### src/rtl/uart_rx_fsm.sv
// UART receiver control FSM: detects the start bit, sequences one frame through the
// external edge/bit counter and decodes per-bit strobes plus the final data_valid pulse.
module uart_rx_fsm #(
   parameter int DATA_WIDTH = 8
) (
   input  logic       CLK,
   input  logic       RST,
   input  logic       RX_IN,
   input  logic       PAR_EN,
   input  logic [5:0] Prescale,
   input  logic [5:0] edge_cnt,
   input  logic [7:0] bit_cnt,
   input  logic       strt_glitch,
   input  logic       par_err,
   input  logic       stp_err,
   output logic       cnt_enable,
   output logic       dat_samp_en,
   output logic       strt_chk_en,
   output logic       deser_en,
   output logic       par_chk_en,
   output logic       stp_chk_en,
   output logic       data_valid,
   output logic       busy
);

   typedef enum logic [2:0] {
      IDLE,
      START,
      DATA,
      PARITY,
      STOP,
      ERR_CHK
   } state_t;

   state_t state_reg, state_next;
   logic   par_en_q, par_en_next;
   logic   bit_end;

   assign bit_end = (edge_cnt == (Prescale - 6'd1));

   always_ff @(posedge CLK) begin
      if (!RST) begin
         state_reg <= IDLE;
         par_en_q  <= 1'b0;
      end else begin
         state_reg <= state_next;
         par_en_q  <= par_en_next;
      end
   end

   always_comb begin
      state_next  = state_reg;
      par_en_next = par_en_q;
      cnt_enable  = 1'b0;
      dat_samp_en = 1'b0;
      strt_chk_en = 1'b0;
      deser_en    = 1'b0;
      par_chk_en  = 1'b0;
      stp_chk_en  = 1'b0;
      data_valid  = 1'b0;
      busy        = 1'b1;

      case (state_reg)
         IDLE: begin
            busy = 1'b0;
            if (!RX_IN) begin
               state_next  = START;
               par_en_next = PAR_EN;
            end
         end

         START: begin
            cnt_enable  = 1'b1;
            dat_samp_en = 1'b1;
            strt_chk_en = 1'b1;
            if (bit_end && (bit_cnt == 8'd0)) begin
               state_next = strt_glitch ? IDLE : DATA;
            end
         end

         DATA: begin
            cnt_enable  = 1'b1;
            dat_samp_en = 1'b1;
            deser_en    = bit_end;
            if (bit_end && (bit_cnt == 8'(DATA_WIDTH))) begin
               state_next = par_en_q ? PARITY : STOP;
            end
         end

         PARITY: begin
            cnt_enable  = 1'b1;
            dat_samp_en = 1'b1;
            par_chk_en  = bit_end;
            if (bit_end) begin
               state_next = STOP;
            end
         end

         STOP: begin
            cnt_enable  = 1'b1;
            dat_samp_en = 1'b1;
            stp_chk_en  = bit_end;
            if (bit_end) begin
               state_next = ERR_CHK;
            end
         end

         ERR_CHK: begin
            // Counter is released here so a back-to-back START finds it cleared.
            data_valid = !stp_err && !(par_en_q && par_err);
            if (!RX_IN) begin
               state_next  = START;
               par_en_next = PAR_EN;
            end else begin
               state_next = IDLE;
            end
         end

         default: begin
            busy       = 1'b0;
            state_next = IDLE;
         end
      endcase
   end

endmodule

### config.mk
export PLATFORM = ihp-sg13g2
export DESIGN_NAME = uart_rx_fsm
export DESIGN_NICKNAME = d
export VERILOG_FILES = /design/src/rtl/uart_rx_fsm.sv
export SDC_FILE = /design/constraint.sdc
export NUM_CORES = 1
export LEC_CHECK = 0
export ABC_AREA = 1
export BUFFER_PORTS_ARGS = -buffer_cell sg13g2_buf_2
export CAP_MARGIN = 15
export CORE_AREA = 18 18 81 84
export DETAILED_ROUTE_END_ITERATION = 12
export DIE_AREA = 0 0 99 102
export PLACE_DENSITY = 0.58
export SLEW_MARGIN = 5
export SYNTH_ARGS = -nofsm -noshare
export SYNTH_HDL_FRONTEND = slang
export SYNTH_SLANG_ARGS = --single-unit
### constraint.sdc
create_clock -name CLK -period 1.85 [get_ports CLK]
set_clock_uncertainty 0.15 [all_clocks]
set_input_delay 0.0925 -clock CLK [delete_from_list [all_inputs] [get_ports CLK]]
set_output_delay 0.0925 -clock CLK [all_outputs]
set_load 0.02 [all_outputs]
* After elaboration in Yosys (flattened, before gate mapping)
Index checks and enable logic that the tools add are counted.
** Operators by class
- Add/sub/neg operators :: 1
- Equality and inequality tests :: 12
- Muxes and demuxes :: 16
- Bitwise gates (word level) :: 1
- Reduce and logical (&&, ||, !) cells :: 13
** Operator list (count)
- 3-bit two-way mux :: 6
- 3-bit case mux with 6 select lines :: 1
- 2-bit inequality test (second input constant) :: 5
- 8-bit by 4-bit == test with 1-bit output (second input constant) :: 1
- 8-bit zero test :: 1
- 1-bit two-way mux :: 8
- 3-bit by 2-bit == test with 1-bit output (second input constant) :: 2
- 3-bit == test (second input constant) :: 2
- 6-bit == test :: 1
- 6-bit by 1-bit subtractor with 6-bit output (second input constant) :: 1
- 5-bit AND reduction :: 1
- 5-bit OR reduction :: 1
- 1-bit logical AND :: 4
- 4-bit OR reduction :: 1
- 3-bit by 1-bit == test with 1-bit output (second input constant) :: 1
- 3-bit zero test :: 1
- 1-bit zero test :: 2
- 2-bit two-way mux :: 1
- 2-bit AND reduction :: 1
- 2-bit OR reduction :: 1
- 1-bit inverter :: 1
** Word-level totals
- Register bits after elaboration :: 4
- Bits of input ports :: 27
- Output and inout bits :: 8
- Logic and storage cells :: 45

* Logic depth before layout (Yosys ltp)
Gate-level depths: netlist of run 1.
- Depth in word-level cells :: 5
- Depth in mapped cells :: 12
- Mapped depth without buffers :: 12

* Worst setup path before layout of run 1
No wires, ideal clock.
- Kind :: flip-flop to flip-flop
- Start point :: reg state_reg[0]
- End point :: reg state_reg[0]
- Library setup time :: 0.118 ns
- Data arrival time :: 1.044 ns
- Required time :: 1.582 ns
- Setup slack :: 0.538 ns
- Cell stages (with the launch flop) :: 9
- Path buffers :: 0
- Period minus slack after synthesis :: 1.312 ns
- Cells stage by stage :: dfrbpq_1 inv_4 nor3_1 inv_1 nand2_1 nand2_2 nand2_2 nand2_1 nor2b_1
** On the way
- Longest elaborated chain between the ends :: 3
- Elaborated cells between the ends (all ways) :: 13
- Those cells by class :: eq/ne: 10; mux: 1; reduce/logical: 2
** RTL lines
- start, declared :: line 35 : state_t state_reg, state_next;
- start signal, assigned :: line 46 : state_reg <= state_next;
- 3-bit by 2-bit == test with 1-bit output, or another cell as far along :: line 63 : case (state_reg)
- 2-bit inequality test (no source line)
- 5-bit AND reduction (no source line)
Parallel ways exist; a longest one is shown, timed or not.
A chain may end at the register's enable or synchronous reset.

* Worst setup path after layout of run 1
- Start point :: reg state_reg[0]
- End point :: reg par_en_q
** On the way
- Longest elaborated chain between the ends :: 3
- Elaborated cells between the ends (all ways) :: 4
- Those cells by class :: eq/ne: 1; reduce/logical: 3
** RTL lines
- 3-bit == test or 3-bit zero test (tied branches) :: line 63
- 2-bit OR reduction (no source line) (*)
- 2-bit AND reduction (no source line) (*)
- end signal, assigned :: line 47 : par_en_q <= par_en_next;
- end, declared :: line 36 : logic par_en_q, par_en_next;
Mark *: on every way between the ends. The rest lies on a longest branch, timed or not.

==> out/metrics.cfg, run 1 <==
[floorplanning]
coreArea_sq_mm=0.00401
die_w_um=99
dieArea_sq_mm=0.0101
rows=17
nWellTaps=0
start_util_pct=24.1
die_h_um=102
io-pin-count=35

[setup_path]
critPathMaxStageDelay_ns=0.37
cp_slowest_cell=dlygate4sd3_1
setup.worst_path.class=reg -> reg
crit_required_ns=1.72
endpoint_kind=flop
cp.arrival_ns=1.19
crit_path_frequent_cell=a21oi_1
crit_chain=nor2_1 > nand2_1 > a21oi_1 > o21ai_1 > a21oi_1 > dlygate4sd3_1
start_kind=flop
crit_fanout=4

[route]
wirelength_mm=2.48
drtPass1Iterations=4
drtIter0Drc=56
vias_per_cell=4.59
route.vias.total=638
wl_per_cell_um=17.9
drcViolationCount=0
ant_nets=0

[timing]
drv_fanout=0
setup_viol=0
fin_tns_setup_ns=0
hold_viol_final=0
rsz0062_at_grt=no
slew_violations=0
fin_crit_ns=1.32
worstMarginPinSlew_ns=0.264
fmax_ghz=0.758
period_share_pct=71.3
timing.slew.headroom_pct=89.5

[cts]
clk_latency_ns=0.14
post-cts-setup-buffers=0
cts_buffer_depth=2
cts_root_buffer=buf_2
cts.sinks=4
cts_buffers=3
clk_pin_slew_ns=0.03
htree_levels=1
cts_tree=done

[finish]
finalInstanceArea_sq_mm=0.00136
drive_gt1_share_pct=33.1
layout_common_cells=buf_2 (37), nand2_1 (22), inv_1 (15)
largest_reg_flops=3
antenna_cells=0
nets=168
syn2layout_area_growth_pct=41.4
mostFrequentLayoutCell=buf_2

[power_and_ir_drop]
power_frac_clock_pct=9.8
comb_power_share_pct=58.2
switching_share_pct=40.4
power_density_mw_per_mm2=404
power_mw=0.552
sequentialPowerShare_pct=32.0
p_sw_mw=0.223
ir_drop_mv=3.90
p_leak_nw=168
internal-power_mw=0.329

[placement]
gp_congestion=0.481
dp.final_hpwl_mm=2.23
place_area_sq_mm=0.00129
numPortBuffers=34

[status]
status=complete, no violations

[run]
drv_cap=0

[grt]
grt_pass1_wl_mm=3.87
overflow=0
grt_antenna_before_repair=0
grt_max_degree=6
grt_pass1_vias=668
grt_usage_pct=3.49

[logic_synthesis]
ys_ff_latch=4
yosysWarnings=1
synthesis.area_sq_um=965
syn_avg_cell_area_sq_um=9.95
ys_types=19
synthCells=97
ys_seq_area_share_pct=20.3

[hold_path]
hold_path.class=in -> reg

==> metrics by stage <==
step	utilization (%)	worst slack (ns)	hold WS, ns	std cells
final	34.0	0.532	0.146	139
after global routing	34.0	0.456	0.204	139
after global placement	32.1	0.599	0.107	133
after floorplan	-	0.538	0.0283	100
after CTS	34.0	0.529	0.150	139
after detailed placement	32.1	0.598	0.118	133
==> critical path, delay by kind of cell, from the launching register on <==
family | cells | cell delay (ns)
AND/OR/NAND/NOR | 2 | 0.22
buffers and inverters | 1 | 0.37
flip-flops | 1 | 0.22
AO/OA/AOI/OAI | 3 | 0.25
==> cell usage after synthesis (all sizes together) <==
| master | instances | area [sq um] |
|---|---|---|
| nor4 | 1 | 10.9 |
| xnor2 | 4 | 58.1 |
| inv | 17 | 103 |
| a21oi | 4 | 36.3 |
| nor2 | 16 | 123 |
| dfrbpq | 4 | 196 |
| nand3 | 7 | 63.5 |
| nor2b | 5 | 49.0 |
| a22oi | 1 | 10.8 |
| o21ai | 4 | 36.3 |
| nand2 | 25 | 192 |
| tiehi | 1 | 7.26 |
| buf | 1 | 7.26 |
| nor3 | 7 | 70.8 |
==> routing by layer <==
metal | wire [um] | vias up | GRT usage, %
Metal3 | 1050 | 2 | 5.35
Metal2 | 1430 | 251 | 8.98
Metal4 | 4 | 0 | 0
Metal1 | - | 385 | -
Metal5 | 0 | - | 0
==> timing repair <==
| item | in CTS | in global routing |
|---|---|---|
| hold buffers | 3 | 0 |
| resized for setup | 0 | 0 |
| hold endpoints to repair | 4 | 0 |
==> cells by family (layout without fill, tap and decap cells) <==
group	Yosys count	in the layout	share of synthesized area, %
compound gates	9	9	8.64
simple gates	61	61	52.8
buf+inv	18	57	11.5
flops	4	4	20.3
xor+xnor	4	4	6.02
other cells	1	4	0.752
==> worst paths after layout <==
kind	slack, ns	startpoint	cells after the start	endpoint
worst min register to register	0.25	state_reg[1]$_SDFFE_PN0P_	3	state_reg[1]$_SDFFE_PN0P_
worst min-delay path	0.15	strt_glitch	6	state_reg[1]$_SDFFE_PN0P_
worst max register to register	0.53	state_reg[0]$_SDFFE_PN0P_	6	par_en_q$_SDFFE_PN0P_
worst max-delay path	0.53	state_reg[0]$_SDFFE_PN0P_	6	par_en_q$_SDFFE_PN0P_
==> power groups by stage <==
| stage | registers (mW) | logic, mW | clock network, mW |
|---|---|---|---|
| floorplan | 0.173 | 0.224 | 0 |
| global placement | 0.178 | 0.315 | 0 |
| detailed placement | 0.177 | 0.314 | 0 |
| CTS | 0.176 | 0.325 | 0.0552 |
| global route | 0.179 | 0.360 | 0.0612 |
| finish | 0.177 | 0.321 | 0.0541 |
==> final cells by class <==
class                           instances  area (sq um)
Sequential cell                         4           196
Multi-Input combinational cell         74           651
Inverter                               17           103
Fill cell                             295          2650
Tie cell                                4          29.0
Clock buffer                            3          27.2
Timing Repair Buffer                   37           357
Note: power is estimated with default switching activity, not from simulation.
==> run 2, diff against run 1 <==
--- a/config.mk
+++ b/config.mk
@@ -11,7 +11,7 @@
 export CORE_AREA = 18 18 81 84
 export DETAILED_ROUTE_END_ITERATION = 12
 export DIE_AREA = 0 0 99 102
-export PLACE_DENSITY = 0.58
+export PLACE_DENSITY = 0.6
 export SLEW_MARGIN = 5
 export SYNTH_ARGS = -nofsm -noshare
 export SYNTH_HDL_FRONTEND = slang
==> constraint.sdc (replaced) <==
create_clock -name CLK -period 1.1 [get_ports CLK]
set_clock_uncertainty 0.15 [all_clocks]
set_input_delay 0.055 -clock CLK [delete_from_list [all_inputs] [get_ports CLK]]
set_output_delay 0.055 -clock CLK [all_outputs]
set_load 0.02 [all_outputs]
==> run 2 against run 1 <==
The flow now finishes with violations (hold timing, setup timing); via count rose by 16%; sequential share of layout area fell by 2.2 points; highest routed layer unchanged; critical endpoint is now state_reg[1]$_SDFFE_PN0P_; die area did not move; cell count rose by 14%; sequential power rose by 74%.
==> out/metrics.cfg, run 2 (synthesized netlist as in run 1, its figures left out) <==
[finish]
nets=187
layout_common_cells=buf_2 (36), nand2_1 (19), buf_1 (18)
largest_reg_flops=3
drive_gt1_share_pct=41.5
antenna_cells=0
mostFrequentLayoutCell=buf_2
finalInstanceArea_sq_mm=0.00165
nFillCells=281
syn2layout_area_growth_pct=70.9

[power_and_ir_drop]
power_frac_clock_pct=9.0
comb_power_share_pct=64.2
power_density_mw_per_mm2=698
p_sw_mw=0.448
ir_drop_mv=10.3
sequentialPowerShare_pct=26.8
internal-power_mw=0.703
p_leak_nw=156
switching_share_pct=38.9

[setup_path]
setup.worst_path.class=reg -> reg
r2r-start=state_reg[2]$_SDFFE_PN0P_
crit_required_ns=0.96
crit_fanout=4
cp.arrival_ns=0.98
crit_chain=buf_2 > inv_1 > nand2_1 > nor2b_1 > nor3_2 > nand2_2 > nand2_1 > nor2b_1
start_kind=flop
critPathMaxStageDelay_ns=0.20
critPathTopFamily=simple AND/OR/NAND/NOR gates
path_buf_inv=2
endpoint_kind=flop
ff2ff_setup_slack_ns=-0.01
rr_worst_depth=8
cp_slowest_cell=dfrbpq_2
crit_start=state_reg[2]$_SDFFE_PN0P_
r2r_end=state_reg[1]$_SDFFE_PN0P_

[cts]
clk_pin_slew_ns=0.04
cts_tree=done
cts_buffer_depth=2
htree_levels=1
cts_buffers=3
clk_latency_ns=0.14
cts_root_buffer=buf_2
cts.sinks=4

[route]
drtIter0Drc=74
drtPass1Iterations=4
wirelength_mm=2.86
vias_per_cell=4.64
route.vias.total=737
wl_per_cell_um=18.0
ant_nets=0
drcViolationCount=0

[floorplanning]
die_h_um=102
nWellTaps=0
io-pin-count=35
coreArea_sq_mm=0.00401
die_w_um=99
rows=17
start_util_pct=24.1
dieArea_sq_mm=0.0101

[run]
drv_cap=0

[timing]
hold_viol_final=1
whs_ns=-0.00404
timing.slew.headroom_pct=93.6
fmax_ghz=0.897
slew_violations=0
fin_ws_ns=-0.0147
period_share_pct=101
worstMarginPinSlew_ns=0.159
drv_fanout=0
setup_viol=3
fin_crit_ns=1.11
rsz0062_at_grt=yes

[placement]
place_area_sq_mm=0.00141
dp.final_hpwl_mm=2.42
numPortBuffers=34
pre_cts_slack_ns=-0.105
gp_congestion=0.479

[hold_path]
worstHoldStart=RX_IN
worstHoldEndpoint=par_en_q$_SDFFE_PN0P_
worst_hold_path.num_cells=3
hold_path.class=in -> reg

[status]
status=finished, violations left
violations=hold timing, setup timing

[grt]
grt_antenna_before_repair=0
overflow=0
grt_pass1_vias=742
grt_max_degree=5
grt_usage_pct=3.84
grt_pass1_wl_mm=4.28

-- run 2: cell count changes in the layout (fill, tap and decap cells not counted), sizes merged --
cell         before  now
buf              37   58
dlygate4sd3       3    2
-- run 2: worst max-delay path by stage --
| stage | depth (start not counted) | slack [ns] | to |
|---|---|---|---|
| final | 8 | -0.01 | state_reg[1]$_SDFFE_PN0P_ |
| after global routing | 10 | -0.11 | state_reg[0]$_SDFFE_PN0P_ |
| after CTS | 11 | -0.03 | state_reg[0]$_SDFFE_PN0P_ |
| after detailed placement | 11 | -0.11 | state_reg[1]$_SDFFE_PN0P_ |
| after global placement | 11 | -0.05 | state_reg[1]$_SDFFE_PN0P_ |
| after floorplan | 8 | 0.003 | state_reg[0]$_SDFFE_PN0P_ |
-- run 2: layout make-up --
type                    count  area (sq um)  area share, %
clock buffers               4          34.5           2.09
inverters                  17           107           6.49
multi-input cells          74           706           42.8
flip-flops and latches      4           201           12.2
tie cells                   4          29.0           1.76
repair buffers             56           572           34.7
-- run 2: what timing repair did --
item | CTS | global route
setup buffers | 7 | 1
endpoints found under the hold margin | 4 | 0
resized for setup | 13 | 8
pin swaps | 9 | 8
cloned | 0 | 0
endpoints found under the setup margin | 8 | 11
hold buffers | 2 | 0
-- run 2: worst reg2reg max path, delay by kind of cell, from the launching register on --
kind / cells / stage delay, ns
AND/OR/NAND/NOR: 6 / 0.49
flip-flops: 1 / 0.20
buffers and inverters: 2 / 0.13
-- run 2: power by group through the flow --
stage | sequential (mW) | clock [mW] | combinational, mW
4_1_cts | 0.305 | 0.106 | 0.647
2_1_floorplan | 0.296 | 0 | 0.390
3_5_place_dp | 0.301 | 0 | 0.594
5_1_grt | 0.313 | 0.115 | 0.819
3_3_place_gp | 0.302 | 0 | 0.589
6_report | 0.308 | 0.104 | 0.739
-- run 2: metrics by stage --
stage,hold slack (ns),instances,TNS [ns],power (mW),util [%]
after global placement,0.0698,148,-0.168,0.890,35.2
after detailed placement,0.0872,148,-0.392,0.895,35.2
final,-0.00404,159,-0.0316,1.15,41.1
after floorplan,-0.00922,100,0,0.686,-
after global routing,0.00706,159,-0.611,1.25,41.1
after CTS,0.000536,161,-0.0878,1.06,40.2
-- run 2: metal layers --
| layer | GRT usage (%) | up-vias | routed length, um | part of all wire (%) |
|---|---|---|---|---|
| Metal5 | 0 | - | 0 | 0 |
| Metal2 | 10.4 | 307 | 1700 | 59 |
| Metal1 | - | 422 | - | - |
| Metal4 | 0 | 0 | 38 | 1.3 |
| Metal3 | 5.43 | 8 | 1120 | 39 |
==> run 3, diff against run 2 <==
==> constraint.sdc (replaced) <==
create_clock -name CLK -period 1.1 [get_ports CLK]
set_clock_uncertainty 0.15 [all_clocks]
set_input_delay 0.11 -clock CLK [delete_from_list [all_inputs] [get_ports CLK]]
set_output_delay 0.11 -clock CLK [all_outputs]
set_load 0.02 [all_outputs]
==> run 3 against run 2 <==
Critical endpoint is now state_reg[2]$_SDFFE_PN0P_; the run ends with setup timing unresolved; sequential share of layout area decreased by 0.26 points; worst setup slack got worse by 0.065 ns; die area unchanged; critical path type unchanged; cell count increased by 3.1%.
==> out/metrics.cfg, run 3 (synthesized netlist as in run 1, its figures left out) <==
[placement]
post-place-cells=154
numPortBuffers=34
dp.final_hpwl_mm=2.46
place_area_sq_mm=0.00146
gp_congestion=0.482

[setup_path]
crit_chain=inv_4 > nor2_2 > inv_1 > nor2_1 > inv_1 > a22oi_1 > nor3_2 > nand2_2 > nand2_1 > nor2b_1
crit_path_frequent_cell=inv_1
critPathTopFamily=simple AND/OR/NAND/NOR gates
critPathMaxStageDelay_ns=0.21
setup.worst_path.class=reg -> reg
crit_fanout=4
crit_required_ns=0.98
start_kind=flop
cp_slowest_cell=dfrbpq_2
cp-endpoint=state_reg[2]$_SDFFE_PN0P_
ff2ff_setup_slack_ns=-0.08
cp.arrival_ns=1.06
path_buf_inv=3
rr_worst_depth=10
crit_start=state_reg[1]$_SDFFE_PN0P_
r2r-start=state_reg[1]$_SDFFE_PN0P_
r2r_end=state_reg[2]$_SDFFE_PN0P_
endpoint_kind=flop
cp.depth=10

[finish]
fin_cells=164
finalInstanceArea_sq_mm=0.00169
largest_reg_flops=3
layout_common_cells=buf_2 (36), buf_1 (23), nand2_1 (18)
syn2layout_area_growth_pct=74.6
drive_gt1_share_pct=39.6
nets=192
mostFrequentLayoutCell=buf_2
antenna_cells=0

[floorplanning]
die_h_um=102
start_util_pct=24.1
io-pin-count=35
dieArea_sq_mm=0.0101
die_w_um=99
rows=17
nWellTaps=0
coreArea_sq_mm=0.00401

[cts]
cts_tree=done
cts_buffers=3
htree_levels=1
cts_root_buffer=buf_2
clk_pin_slew_ns=0.04
cts.sinks=4
clk_latency_ns=0.14
cts_buffer_depth=2

[grt]
grtUsagemetal4_pct=0
grt_max_degree=5
grt_pass1_vias=792
grt_usage_pct=4.07
grtUsagemetal3_pct=5.98
overflow=0
metal2_usage_pct=10.8
grt_pass1_wl_mm=4.65
grt-busiest-layer=Metal2
grt_antenna_before_repair=0

[timing]
fmax_ghz=0.848
whs_ns=0.0292
rsz0062_at_grt=yes
period_share_pct=107
timing.slew.headroom_pct=93.3
setup_viol=9
drv_fanout=0
worstMarginPinSlew_ns=0.169
hold_viol_final=0
slew_violations=0
fin_crit_ns=1.18
fin_ws_ns=-0.0796

[route]
wirelength_mm=2.91
vias_per_cell=4.74
drtIter0Drc=53
drtPass1Iterations=4
drcViolationCount=0
ant_nets=0
wl_per_cell_um=17.8
route.vias.total=778

[status]
status=finished, violations left
violations=setup timing

[hold_path]
hold_path.class=in -> reg

[run]
drv_cap=0

[power_and_ir_drop]
ir_drop_mv=6.22
power_mw=1.19
p_leak_nw=151
power_density_mw_per_mm2=705

==> run 3: power by group <==
| group | internal, mW | total, mW | switching (mW) |
|---|---|---|---|
| Clock | 0.0635 | 0.107 | 0.0437 |
| Sequential | 0.270 | 0.306 | 0.0363 |
| Combinational | 0.393 | 0.775 | 0.382 |
| Total | 0.727 | 1.19 | 0.462 |
==> run 3: worst min path at each step <==
stage / startpoint / depth (start not counted) / to / slack [ns]
final: RX_IN / 3 / par_en_q$_SDFFE_PN0P_ / 0.03
after global routing: RX_IN / 3 / par_en_q$_SDFFE_PN0P_ / 0.04
after CTS: RX_IN / 3 / par_en_q$_SDFFE_PN0P_ / 0.06
after detailed placement: PAR_EN / 3 / par_en_q$_SDFFE_PN0P_ / 0.14
after global placement: PAR_EN / 3 / par_en_q$_SDFFE_PN0P_ / 0.12
after floorplan: RST / 2 / state_reg[0]$_SDFFE_PN0P_ / 0.05
==> run 3: cell type report <==
type                            count  area [sq um]
Fill cell                         282          2320
Multi-Input combinational cell     74           708
Timing Repair Buffer               61           608
Sequential cell                     4           201
Inverter                           17           105
Clock buffer                        4          34.5
Tie cell                            4          29.0
==> run 3: stage by stage <==
step	TNS (ns)	setup slack, ns	util [%]
2_1_floorplan	0	0.00327	-
3_3_place_gp	-0.583	-0.133	36.3
3_5_place_dp	-0.745	-0.162	36.3
4_1_cts	-0.526	-0.107	41.1
5_1_grt	-1.32	-0.181	42.0
6_report	-0.490	-0.0796	42.0
==> run 3: what timing repair did <==
action | 4_1_cts | 5_1_grt
endpoints found under the setup margin | 10 | 11
setup buffers | 2 | 2
hold endpoints to repair | 4 | 0
gates resized for setup | 14 | 6
pin swaps | 11 | 7
hold buffers | 2 | 0
==> run 3: worst reg2reg max path: cells and delay by family (launching register included) <==
family                 cells  stage delay [ns]
AO/OA/AOI/OAI              1             0.09
buffers and inverters      3             0.13
flip-flops                 1             0.21
AND/OR/NAND/NOR            6             0.48
==> run 3: layer usage <==
metal,vias up,wire length [um],part of all wire [%]
Metal3,12,1190,41
Metal5,-,0,0
Metal4,0,37,1.3
Metal1,435,-,-
Metal2,331,1690,58
